## src/rtl/cache_fill_fsm_pkg.sv

```systemverilog
// Shared types and geometry constants for the cache miss handler and the
// cache tag/index decode.
package cache_fill_fsm_pkg;

    typedef enum logic {
        IDLE = 1'b0,
        FILL = 1'b1
    } fill_state_t;

    // Byte offset within a 16-byte block, and word index within that block.
    localparam int unsigned BLOCK_OFFSET_BITS = 4;
    localparam int unsigned WORD_IDX_BITS     = 3;

endpackage

```

## src/rtl/cache_fill_fsm_fill_counter.sv

```systemverilog
// Word counter for one block fill: synchronous clear, count enable and a
// terminal-count flag marking the last word of the block.
module cache_fill_fsm_fill_counter
    import cache_fill_fsm_pkg::*;
#(
    parameter logic [WORD_IDX_BITS-1:0] LAST = '1
) (
    input  logic                     clk,
    input  logic                     rst_n,
    input  logic                     clr,
    input  logic                     en,
    output logic [WORD_IDX_BITS-1:0] count,
    output logic                     tc
);

    // Count register; clear wins over enable.
    always_ff @(posedge clk or negedge rst_n) begin
        if (!rst_n) begin
            count <= '0;
        end else if (clr) begin
            count <= '0;
        end else if (en) begin
            count <= count + WORD_IDX_BITS'(1);
        end
    end

    // Terminal count: the counter currently points at the last word.
    always_comb begin
        tc = (count == LAST);
    end

endmodule

```

## src/rtl/cache_fill_fsm.sv

```systemverilog
// Cache miss handler: on a sampled miss, fetches the 8-word block from main
// memory with back-to-back pipelined reads, writes each returned word into
// the data array and finally writes the tag. fsm_busy stalls the pipeline
// for the whole fill.
module cache_fill_fsm
    import cache_fill_fsm_pkg::*;
#(
    parameter int unsigned WORDS_PER_BLOCK = 8,
    parameter int unsigned ADDR_W          = 16,
    parameter int unsigned DATA_W          = 16,
    parameter int unsigned MEM_LATENCY     = 4
) (
    input  logic              clk,
    input  logic              rst_n,
    input  logic              miss_detected,
    input  logic [ADDR_W-1:0] miss_address,
    input  logic              memory_data_valid,
    input  logic [DATA_W-1:0] memory_data,
    output logic              fsm_busy,
    output logic              mem_enable,
    output logic [ADDR_W-1:0] memory_address,
    output logic              write_data_array,
    output logic [ADDR_W-1:0] fill_address,
    output logic [DATA_W-1:0] fill_data,
    output logic              write_tag_array
);

    localparam int unsigned BYTE_BITS = BLOCK_OFFSET_BITS - WORD_IDX_BITS;

    // The FSM is response-driven; latency is only sanity-checked here.
    if (WORDS_PER_BLOCK != (32'd1 << WORD_IDX_BITS) || MEM_LATENCY == 0) begin : g_param_check
        $error("cache_fill_fsm: WORDS_PER_BLOCK must be 2**WORD_IDX_BITS and MEM_LATENCY nonzero");
    end

    fill_state_t                           state;
    fill_state_t                           state_nx;
    // Only the block-number bits are stored; the offset bits are always zero.
    logic [ADDR_W-1:BLOCK_OFFSET_BITS]     block_base;
    logic                                  issue_done;
    logic                                  accept;
    logic [WORD_IDX_BITS-1:0]              issue_cnt;
    logic [WORD_IDX_BITS-1:0]              resp_cnt;
    logic                                  issue_tc;
    logic                                  resp_tc;
    logic                                  unused_offset;

    // A miss is only taken from IDLE; misses during a fill are ignored.
    always_comb begin
        accept        = (state == IDLE) && miss_detected;
        unused_offset = ^miss_address[BLOCK_OFFSET_BITS-1:0];
    end

    cache_fill_fsm_fill_counter #(
        .LAST (WORD_IDX_BITS'(WORDS_PER_BLOCK - 1))
    ) u_issue_cnt (
        .clk   (clk),
        .rst_n (rst_n),
        .clr   (accept),
        .en    (mem_enable),
        .count (issue_cnt),
        .tc    (issue_tc)
    );

    cache_fill_fsm_fill_counter #(
        .LAST (WORD_IDX_BITS'(WORDS_PER_BLOCK - 1))
    ) u_resp_cnt (
        .clk   (clk),
        .rst_n (rst_n),
        .clr   (accept),
        .en    (write_data_array),
        .count (resp_cnt),
        .tc    (resp_tc)
    );

    // State register, latched block address and the all-requests-issued flag.
    always_ff @(posedge clk or negedge rst_n) begin
        if (!rst_n) begin
            state      <= IDLE;
            block_base <= '0;
            issue_done <= 1'b0;
        end else begin
            state <= state_nx;
            if (accept) begin
                block_base <= miss_address[ADDR_W-1:BLOCK_OFFSET_BITS];
                issue_done <= 1'b0;
            end else if (mem_enable && issue_tc) begin
                issue_done <= 1'b1;
            end
        end
    end

    // Next state and strobes; word offsets are concatenated so the address never leaves the block.
    always_comb begin
        state_nx         = state;
        fsm_busy         = 1'b0;
        mem_enable       = 1'b0;
        memory_address   = '0;
        write_data_array = 1'b0;
        fill_address     = '0;
        fill_data        = memory_data;
        write_tag_array  = 1'b0;
        case (state)
            IDLE: begin
                if (miss_detected) begin
                    state_nx = FILL;
                end
            end
            FILL: begin
                fsm_busy = 1'b1;
                if (!issue_done) begin
                    mem_enable     = 1'b1;
                    memory_address = {block_base, issue_cnt, {BYTE_BITS{1'b0}}};
                end
                if (memory_data_valid) begin
                    write_data_array = 1'b1;
                    fill_address     = {block_base, resp_cnt, {BYTE_BITS{1'b0}}};
                    if (resp_tc) begin
                        write_tag_array = 1'b1;
                        state_nx        = IDLE;
                    end
                end
            end
            default: begin
                state_nx = IDLE;
            end
        endcase
    end

endmodule

```

## config.mk

```make
export PLATFORM = ihp-sg13g2
export DESIGN_NAME = cache_fill_fsm
export DESIGN_NICKNAME = d
export VERILOG_FILES = /design/src/rtl/cache_fill_fsm_pkg.sv /design/src/rtl/cache_fill_fsm_fill_counter.sv /design/src/rtl/cache_fill_fsm.sv
export SDC_FILE = /design/constraint.sdc
export NUM_CORES = 1
export LEC_CHECK = 0
export ABC_AREA = 1
export BUFFER_PORTS_ARGS = -buffer_cell sg13g2_buf_2
export CORE_MARGIN = 20
export CORE_UTILIZATION = 35
export CTS_CLUSTER_DIAMETER = 200
export DETAILED_ROUTE_END_ITERATION = 7
export PLACE_DENSITY = 0.66
export REMOVE_ABC_BUFFERS = 1
export SYNTH_ARGS = -nofsm -noshare
export SYNTH_HDL_FRONTEND = slang
export SYNTH_SLANG_ARGS = --single-unit
```

## constraint.sdc

```tcl
create_clock -name clk -period 1.4 [get_ports clk]
set_input_delay 0.21 -clock clk [delete_from_list [all_inputs] [get_ports clk]]
set_output_delay 0.21 -clock clk [all_outputs]
set_load 0.02 [all_outputs]
```

==> results of run 1 <==
==> synth_stat cells <==
| cell | count | area share |
|---|---|---|
| nor2_1 | 46 | 0.17 |
| a21oi_1 | 16 | 0.075 |
| buf_1 | 19 | 0.071 |
| nand2_2 | 2 | 0.011 |
| nand2b_1 | 1 | 0.0047 |
| tielo | 1 | 0.0038 |
| nand3_1 | 1 | 0.0047 |
| buf_2 | 3 | 0.014 |
| nor2b_2 | 2 | 0.013 |
| inv_2 | 2 | 0.0075 |
| inv_1 | 17 | 0.048 |
| nand2_1 | 6 | 0.023 |
| buf_4 | 1 | 0.0075 |
| nor2b_1 | 4 | 0.019 |
| dfrbpq_1 | 20 | 0.51 |
| nor2_2 | 3 | 0.017 |
==> cell type report <==
class	instances	area, µm²
Tie cell	2	14.5
Sequential cell	20	980
Multi-Input combinational cell	81	657
Inverter	19	107
Fill cell	324	2690
Clock buffer	5	72.6
Timing Repair Buffer	58	510
==> power by group through the flow <==
| stage | Clock [mW] | Sequential, mW | Combinational, mW |
|---|---|---|---|
| floorplan | 0 | 1.18 | 0.703 |
| global placement | 0 | 1.18 | 1.17 |
| detailed placement | 0 | 1.19 | 1.20 |
| CTS | 0.258 | 1.18 | 1.20 |
| global route | 0.276 | 1.20 | 1.31 |
| finish | 0.257 | 1.18 | 1.18 |
==> stage by stage <==
stage,instances,utilization
5_1_grt,185,0.465
2_1_floorplan,122,-
3_3_place_gp,180,0.451
3_5_place_dp,180,0.451
6_report,185,0.465
4_1_cts,185,0.465
==> tightest hold or removal path: stages <==
cell and delay, ns:
buf_2 0.06, nor2_1 0.06, a21oi_1 0.03
==> layer usage <==
| layer | GRT usage | part of all wire |
|---|---|---|
| Metal2 | 0.121 | 0.53 |
| Metal3 | 0.0806 | 0.46 |
| Metal4 | 0 | 0.0075 |
| Metal5 | 0 | 0 |
==> final timing paths <==
| path | startpoint | end | slack [ns] | cells past startpoint |
|---|---|---|---|---|
| max | state | memory_address[11] | 0.15 | 6 |
| min | miss_address[9] | block_base[9] | 0.20 | 3 |
| max reg2reg | state | u_resp_cnt.count[1] | 0.54 | 5 |
| min reg2reg | block_base[13] | block_base[13] | 0.31 | 2 |
| max in group asynchronous | rst_n | u_resp_cnt.count[0] | 0.86 | 2 |
| min in group asynchronous | rst_n | block_base[6] | 0.24 | 1 |
==> registers in the layout, summed over array words and instances, names as in the netlist <==
name               cells
block_base            12
issue_done             1
state                  1
u_issue_cnt.count      3
u_resp_cnt.count       3
==> cell families after synthesis <==
family | after synthesis | share of synthesized area
AND/OR/NAND/NOR | 65 | 0.265
other | 1 | 0.00376
buffers and inverters | 42 | 0.148
AO/OA/AOI/OAI | 16 | 0.0752
flip-flops | 20 | 0.508
==> run_results.csv, run 1 <==
group,metric,value,unit
cts,clk_pin_slew,0.04,ns
detailed_routing,firstDrtPassIters,4,
detailed_routing,ant_nets,0,
cts,clk_path_buf_depth,2,
synth,ys_seq_area_frac,0.508,
critical_path,worst_setup_path_start_kind,"register",
detailed_routing,metal2_length,2.43,mm
power,peakVddDrop,0.00531,V
cells_and_area,final_layout_size_suffix_gt1_frac,0.341,
power,p_sw,0.932,mW
critical_path,crit_top_cell,"inv_2",
critical_path,cp_top_family,"buffers and inverters",
grt,antenna_found_initial,0,
place,io_buffers,49,
cts,cts_tree,"built",
synth,synth_area,1930,µm²
floorplanning,io_pins,88,
critical_path,end_kind,"primary output",
floorplanning,start_util,0.384,
sta,slew_viol_final,0,
synth,syn_inst,144,
sta,holdWs,0.198,ns
sta,period_share,0.896,
cells_and_area,diodes,0,
cts,clkSinkCount,20,
sta,rsz0062_at_grt,"false",
synth,synth_cell_type_count,16,
detailed_routing,wl_per_cell,24.6,µm
critical_path,required,1.19,ns
power,total_power,2.61,mW
grt,grt_max_degree,9,
power,pwr-share-clk,0.098,
floorplanning,dieArea,13100,µm²
cts,htreeDepth,2,
detailed_routing,first_iter_violations,38,
critical_path,crit_type,"register to primary output",
place,place_worst_setup_slack,0.356,ns
detailed_routing,vias,949,
grt,grt_usage,0.0491,
cts,root_buffer,"buf_4",
power,swShare,0.357,
floorplanning,die_x,114,µm
detailed_routing,dr_wl_metal3,2.08,mm
synth,synth_warnings,1,
detailed_routing,wl_metal4,34,µm
cts,cts_setup_buffers,0,
sta,period_needed,1.25,ns
place,placed_area,2270,µm²
sta,hold_violations,0,
critical_path,crit_fanout,8,
detailed_routing,drc_errors,0,
cts,clk-insertion-delay-late,0.19,ns
critical_path,cp_cell_sequence,"inv_2 -> nor2_2 -> inv_2 -> buf_1 -> nor2_1 -> buf_2",
cells_and_area,fin_nets,223,
critical_path,slowest_delay,0.24,ns
power,p_int,1.68,mW
grt,grt_pass1_vias,971,
critical_path,crit_buf_inv,4,
cts,cts_resized,0,
power,leakage,178,nW
cells_and_area,mostFrequentLayoutCells,"buf_2 (49), nor2_1 (46), dfrbpq_1 (20), inv_1 (17), a21oi_1 (16)",
power,seqPwrFrac,0.452,
grt,grt_remaining_overflow,0,
cts,numCtsBuffers,5,
detailed_routing,wl,4.54,mm
cells_and_area,syn_to_final_growth,21.2,%
flow_run,maxCapViolations,0,
cells_and_area,layout.cell_area.non_filler,2340,µm²
synth,syn-mean-instance-area,13.4,µm²
place,hpwl,3.78,mm
power,pwr-share-comb,0.450,
synth,synth-seq-cells,20,
power,p_per_area,1120,nW/µm²
critical_path,cpMaxStageDelayCell,"dfrbpq_1",
floorplanning,num_rows,18,
cts,cts_hold_buf,0,
floorplanning,design.core.area,5030,µm²
sta,tns,0,ns
sta,worst_slew_pin_slew,0.231,ns
sta,max_freq,0.797,GHz
sta,setup_viol,0,
hold_path,min_path_type,"input port to register",
floorplanning,die_h,114,µm
detailed_routing,avgViaCountPerCell,5.13,
cells_and_area,layout_commonest_cell,"buf_2",
sta,setup_slack,0.145,ns
grt,grt_pass1_wl,6.65,mm
sta,drv_fanout,0,
floorplanning,tapCellCount,0,
sta,slew_headroom,0.908,
sta,skew,0.00427,ns
outcome,outcome,"completed",
critical_path,critPathArrivalTime,1.04,ns
place,gp_congestion,0.477,
Power figures use the tool's default switching activity.
==> run 2, diff against run 1 <==
MAX_ROUTING_LAYER = Metal4   (was not set)
==> run 2 against run 1 <==
Clock skew rose by 0.00096 ns; hold slack improved by 0.0021 ns; worst setup slack got worse by 0.00057 ns; largest power group unchanged.
==> run_results.csv, run 2 (synthesized netlist as in run 1, its figures left out) <==
group,metric,value,unit
sta,period_needed,1.26,ns
grt,antenna_found_initial,0,
critical_path,cp_cell_sequence,"inv_2 -> nor2_2 -> inv_2 -> buf_1 -> nor2_1 -> buf_2",
sta,setup_viol,0,
cts,clkSinkCount,20,
power,pwr-share-comb,0.450,
power,seqPwrFrac,0.452,
critical_path,end_kind,"primary output",
flow_run,maxCapViolations,0,
cells_and_area,largest_reg_flops,12,
critical_path,crit_type,"register to primary output",
sta,slew_viol_final,0,
sta,slew_headroom,0.909,
sta,skew,0.00523,ns
cts,clk-insertion-delay-late,0.19,ns
power,p_int,1.68,mW
cts,cts_resized,0,
detailed_routing,firstDrtPassIters,4,
critical_path,worst_setup_path_start_kind,"register",
sta,tns,0,ns
detailed_routing,avgViaCountPerCell,5.12,
place,place_worst_setup_slack,0.356,ns
critical_path,slowest_delay,0.24,ns
sta,max_freq,0.797,GHz
critical_path,crit_top_cell,"inv_2",
grt,grt_pass1_vias,974,
place,dpl.cell_count,180,
grt,grt_remaining_overflow,0,
floorplanning,start_util,0.384,
sta,drv_fanout,0,
power,peakVddDrop,0.00533,V
grt,grt_usage,0.0686,
cts,numCtsBuffers,5,
critical_path,cp_top_family,"buffers and inverters",
sta,hold_violations,0,
detailed_routing,drc_errors,0,
outcome,outcome,"completed",
cts,clk_pin_slew,0.04,ns
detailed_routing,vias,947,
cells_and_area,fillers,324,
hold_path,min_path_type,"input port to register",
cells_and_area,reg_top3,"block_base (12), u_issue_cnt.count (3), u_resp_cnt.count (3)",
cells_and_area,mostFrequentLayoutCells,"buf_2 (49), nor2_1 (46), dfrbpq_1 (20), inv_1 (17), a21oi_1 (16)",
sta,worst_slew_pin_slew,0.228,ns
cells_and_area,final_cells,185,
floorplanning,tapCellCount,0,
cells_and_area,fin_nets,223,
critical_path,crit_buf_inv,4,
detailed_routing,first_iter_violations,38,
detailed_routing,wl_per_cell,24.5,µm
cells_and_area,layout.cell_area.non_filler,2340,µm²
cts,cts_setup_buffers,0,
place,hpwl,3.78,mm
floorplanning,design.core.area,5030,µm²
sta,setup_slack,0.145,ns
sta,rsz0062_at_grt,"false",
cells_and_area,layout_commonest_cell,"buf_2",
sta,holdWs,0.200,ns
cells_and_area,largest-register,"block_base",
cells_and_area,diodes,0,
power,swShare,0.356,
grt,grt_max_degree,9,
critical_path,crit_fanout,8,
critical_path,cpMaxStageDelayCell,"dfrbpq_1",
cts,cts_tree,"built",
floorplanning,dieArea,13100,µm²
critical_path,required,1.19,ns
floorplanning,die_h,114,µm
cells_and_area,utilization,0.465,
place,io_buffers,49,
sta,period_share,0.897,
cells_and_area,syn_to_final_growth,21.2,%
critical_path,critPathArrivalTime,1.05,ns
cts,root_buffer,"buf_4",
power,pwr-share-clk,0.097,
power,p_per_area,1120,nW/µm²
detailed_routing,wl,4.54,mm
power,leakage,178,nW
cells_and_area,final_layout_size_suffix_gt1_frac,0.341,
floorplanning,die_x,114,µm
cts,cts_hold_buf,0,
power,p_sw,0.930,mW
floorplanning,num_rows,18,
grt,grt_pass1_wl,6.69,mm
place,placed_area,2270,µm²
place,gp_congestion,0.589,
cts,clk_path_buf_depth,2,
detailed_routing,ant_nets,0,
floorplanning,io_pins,88,
cts,htreeDepth,2,
power,total_power,2.61,mW
## run 2: cell type report
type / count / area [µm²] / share of cell area
Inverter: 19 / 107 / 0.0457
Tie cell: 2 / 14.5 / 0.00620
Multi-Input combinational cell: 81 / 657 / 0.281
Clock buffer: 5 / 72.6 / 0.0310
Timing Repair Buffer: 58 / 510 / 0.218
Sequential cell: 20 / 980 / 0.419
## run 2: final timing paths
kind | startpoint | end | slack (ns) | cells after the start
max reg2reg | state | u_resp_cnt.count[1] | 0.54 | 5
min in group asynchronous | rst_n | block_base[6] | 0.24 | 1
max in group asynchronous | rst_n | block_base[15] | 0.87 | 2
min | miss_address[9] | block_base[9] | 0.20 | 3
min reg2reg | block_base[14] | block_base[14] | 0.31 | 2
max | state | memory_address[11] | 0.14 | 6
## run 2: layer usage
layer   wire length [µm]  up-vias  GRT usage
Metal4                50        0          0
Metal1                 -      508          -
Metal2              2430      431      0.121
Metal3              2060        8     0.0809
Metal5                 0        -          -
## run 2: power by group through the flow
stage | clock network, mW | logic, mW | registers (mW)
final | 0.254 | 1.18 | 1.18
after detailed placement | 0 | 1.20 | 1.19
after floorplan | 0 | 0.703 | 1.18
after global placement | 0 | 1.17 | 1.18
after CTS | 0.258 | 1.20 | 1.18
after global routing | 0.276 | 1.31 | 1.20
## run 2: worst register-to-register path: stages (launching register included)
cell and delay, ns:
dfrbpq_1 0.24, nand2_2 0.15, buf_1 0.16, nor2b_2 0.09, nor2_1 0.05, nor2_1 0.06
==> run 3, diff against run 2 <==
CORE_ASPECT_RATIO = 0.7   (was not set)
==> run 3 against run 2 <==
Sequential cell count is the same; sequential power is essentially flat; register-to-register slack is essentially flat; wire length grew 1.2%; clock skew shrank 0.0030 ns; clock power is essentially flat; power is essentially flat; sequential share of layout area shrank 0.13 points; design area grew 0.31%; largest power group unchanged; highest routed layer unchanged.
==> run_results.csv, run 3 (synthesized netlist as in run 1, its figures left out) <==
group,metric,value,unit
outcome,outcome,"completed",
cells_and_area,layout.cell_area.non_filler,2350,µm²
floorplanning,dieArea,13200,µm²
cells_and_area,largest_reg_flops,12,
place,dpl.cell_count,181,
cells_and_area,reg_top3,"block_base (12), u_issue_cnt.count (3), u_resp_cnt.count (3)",
grt,grt_pass1_vias,1071,
floorplanning,die_x,129,µm
sta,period_share,0.900,
sta,setup_viol,0,
detailed_routing,vias,938,
critical_path,critPathArrivalTime,1.05,ns
critical_path,crit_buf_inv,4,
grt,use_metal4,0,
detailed_routing,drc_errors,0,
critical_path,rrSetupSlack,0.54,ns
cells_and_area,syn_to_final_growth,21.6,%
floorplanning,start_util,0.386,
sta,period_needed,1.26,ns
grt,gr-usage-metal2,0.0987,
floorplanning,die_h,102,µm
cells_and_area,diodes,0,
sta,holdWs,0.200,ns
floorplanning,num_rows,15,
critical_path,crit_fanout,8,
cells_and_area,mostFrequentLayoutCells,"buf_2 (49), nor2_1 (46), dfrbpq_1 (20), inv_1 (17), a21oi_1 (16)",
cts,htreeDepth,2,
critical_path,worst_setup_path_start_kind,"register",
cts,clk_path_buf_depth,2,
power,peakVddDrop,0.00714,V
place,hpwl,3.87,mm
sta,tns,0,ns
sta,slew_headroom,0.907,
detailed_routing,wl_per_cell,24.7,µm
grt,grt_remaining_overflow,0,
grt,grt_max_degree,9,
sta,worst_slew_pin_slew,0.234,ns
detailed_routing,first_iter_violations,37,
grt,antenna_found_initial,0,
cells_and_area,largest-register,"block_base",
power,leakage,177,nW
grt,grt_usage,0.0674,
floorplanning,tapCellCount,0,
sta,max_freq,0.794,GHz
place,placed_area,2280,µm²
sta,drv_fanout,0,
detailed_routing,wl,4.59,mm
place,io_buffers,49,
sta,slew_viol_final,0,
cts,numCtsBuffers,5,
sta,skew,0.00219,ns
detailed_routing,avgViaCountPerCell,5.04,
detailed_routing,ant_nets,0,
cts,clkSinkCount,20,
cts,clk-insertion-delay-late,0.18,ns
hold_path,min_path_type,"input port to register",
sta,hold_violations,0,
cts,clk_pin_slew,0.04,ns
cells_and_area,fin_nets,224,
flow_run,maxCapViolations,0,
critical_path,cp_top_family,"buffers and inverters",
cells_and_area,layout_commonest_cell,"buf_2",
critical_path,slowest_delay,0.24,ns
detailed_routing,firstDrtPassIters,4,
cells_and_area,final_cells,186,
grt,grt_pass1_wl,6.96,mm
sta,rsz0062_at_grt,"false",
critical_path,required,1.19,ns
cts,cts_setup_buffers,0,
floorplanning,io_pins,88,
critical_path,end_kind,"primary output",
grt,grtUsagemetal3,0.0965,
grt,busiest_layer,"Metal2",
critical_path,cpMaxStageDelayCell,"dfrbpq_1",
cells_and_area,final_layout_size_suffix_gt1_frac,0.339,
cts,cts_tree,"built",
critical_path,crit_top_cell,"inv_2",
power,p_per_area,1110,nW/µm²
floorplanning,design.core.area,5010,µm²
cts,cts_resized,0,
cts,cts_hold_buf,0,
place,gp_congestion,0.677,
critical_path,crit_type,"register to primary output",
cts,root_buffer,"buf_4",
critical_path,cp_cell_sequence,"inv_2 -> nor2_2 -> inv_2 -> buf_1 -> nor2_1 -> buf_2",
==> run 3: path summary, 6_finish.rpt <==
| check | depth (start not counted) | endpoint | from |
|---|---|---|---|
| worst min register to register | 2 | block_base[11] | block_base[11] |
| worst max register to register | 5 | u_resp_cnt.count[1] | state |
| min in group asynchronous | 1 | u_resp_cnt.count[1] | rst_n |
| worst min-delay path | 3 | block_base[11] | miss_address[11] |
| worst max-delay path | 6 | memory_address[5] | state |
| max in group asynchronous | 2 | block_base[9] | rst_n |
==> run 3: cell type report <==
type,count,area (µm²)
Fill cell,318,2660
Sequential cell,20,980
Multi-Input combinational cell,81,657
Timing Repair Buffer,59,517
Inverter,19,107
Clock buffer,5,72.6
Tie cell,2,14.5
==> run 3: tightest hold or removal path: cells and delay by family <==
family                 cells  cell delay, ns
AOI/OAI and AO/OA          1            0.03
buffers and inverters      1            0.06
and+or+nand+nor            1            0.06
==> run 3: per-layer routing <==
layer / wire, µm / part of all wire / vias up
Metal1: - / - / 510
Metal2: 2130 / 0.46 / 421
Metal3: 2440 / 0.53 / 7
Metal4: 21 / 0.0046 / 0
Metal5: 0 / 0 / -
==> run 3: where the power goes <==
| group | internal, mW | switching (mW) |
|---|---|---|
| clock | 0.131 | 0.121 |
| combinational | 0.443 | 0.738 |
| sequential | 1.11 | 0.0688 |
==> run 3: metrics by stage <==
step | total power [mW] | utilization | setup slack (ns)
after detailed placement | 2.40 | 0.454 | 0.330
after CTS | 2.65 | 0.469 | 0.117
after global placement | 2.36 | 0.454 | 0.379
after global routing | 2.80 | 0.469 | 0.00492
final | 2.61 | 0.469 | 0.140
after floorplan | 1.88 | - | 0.427
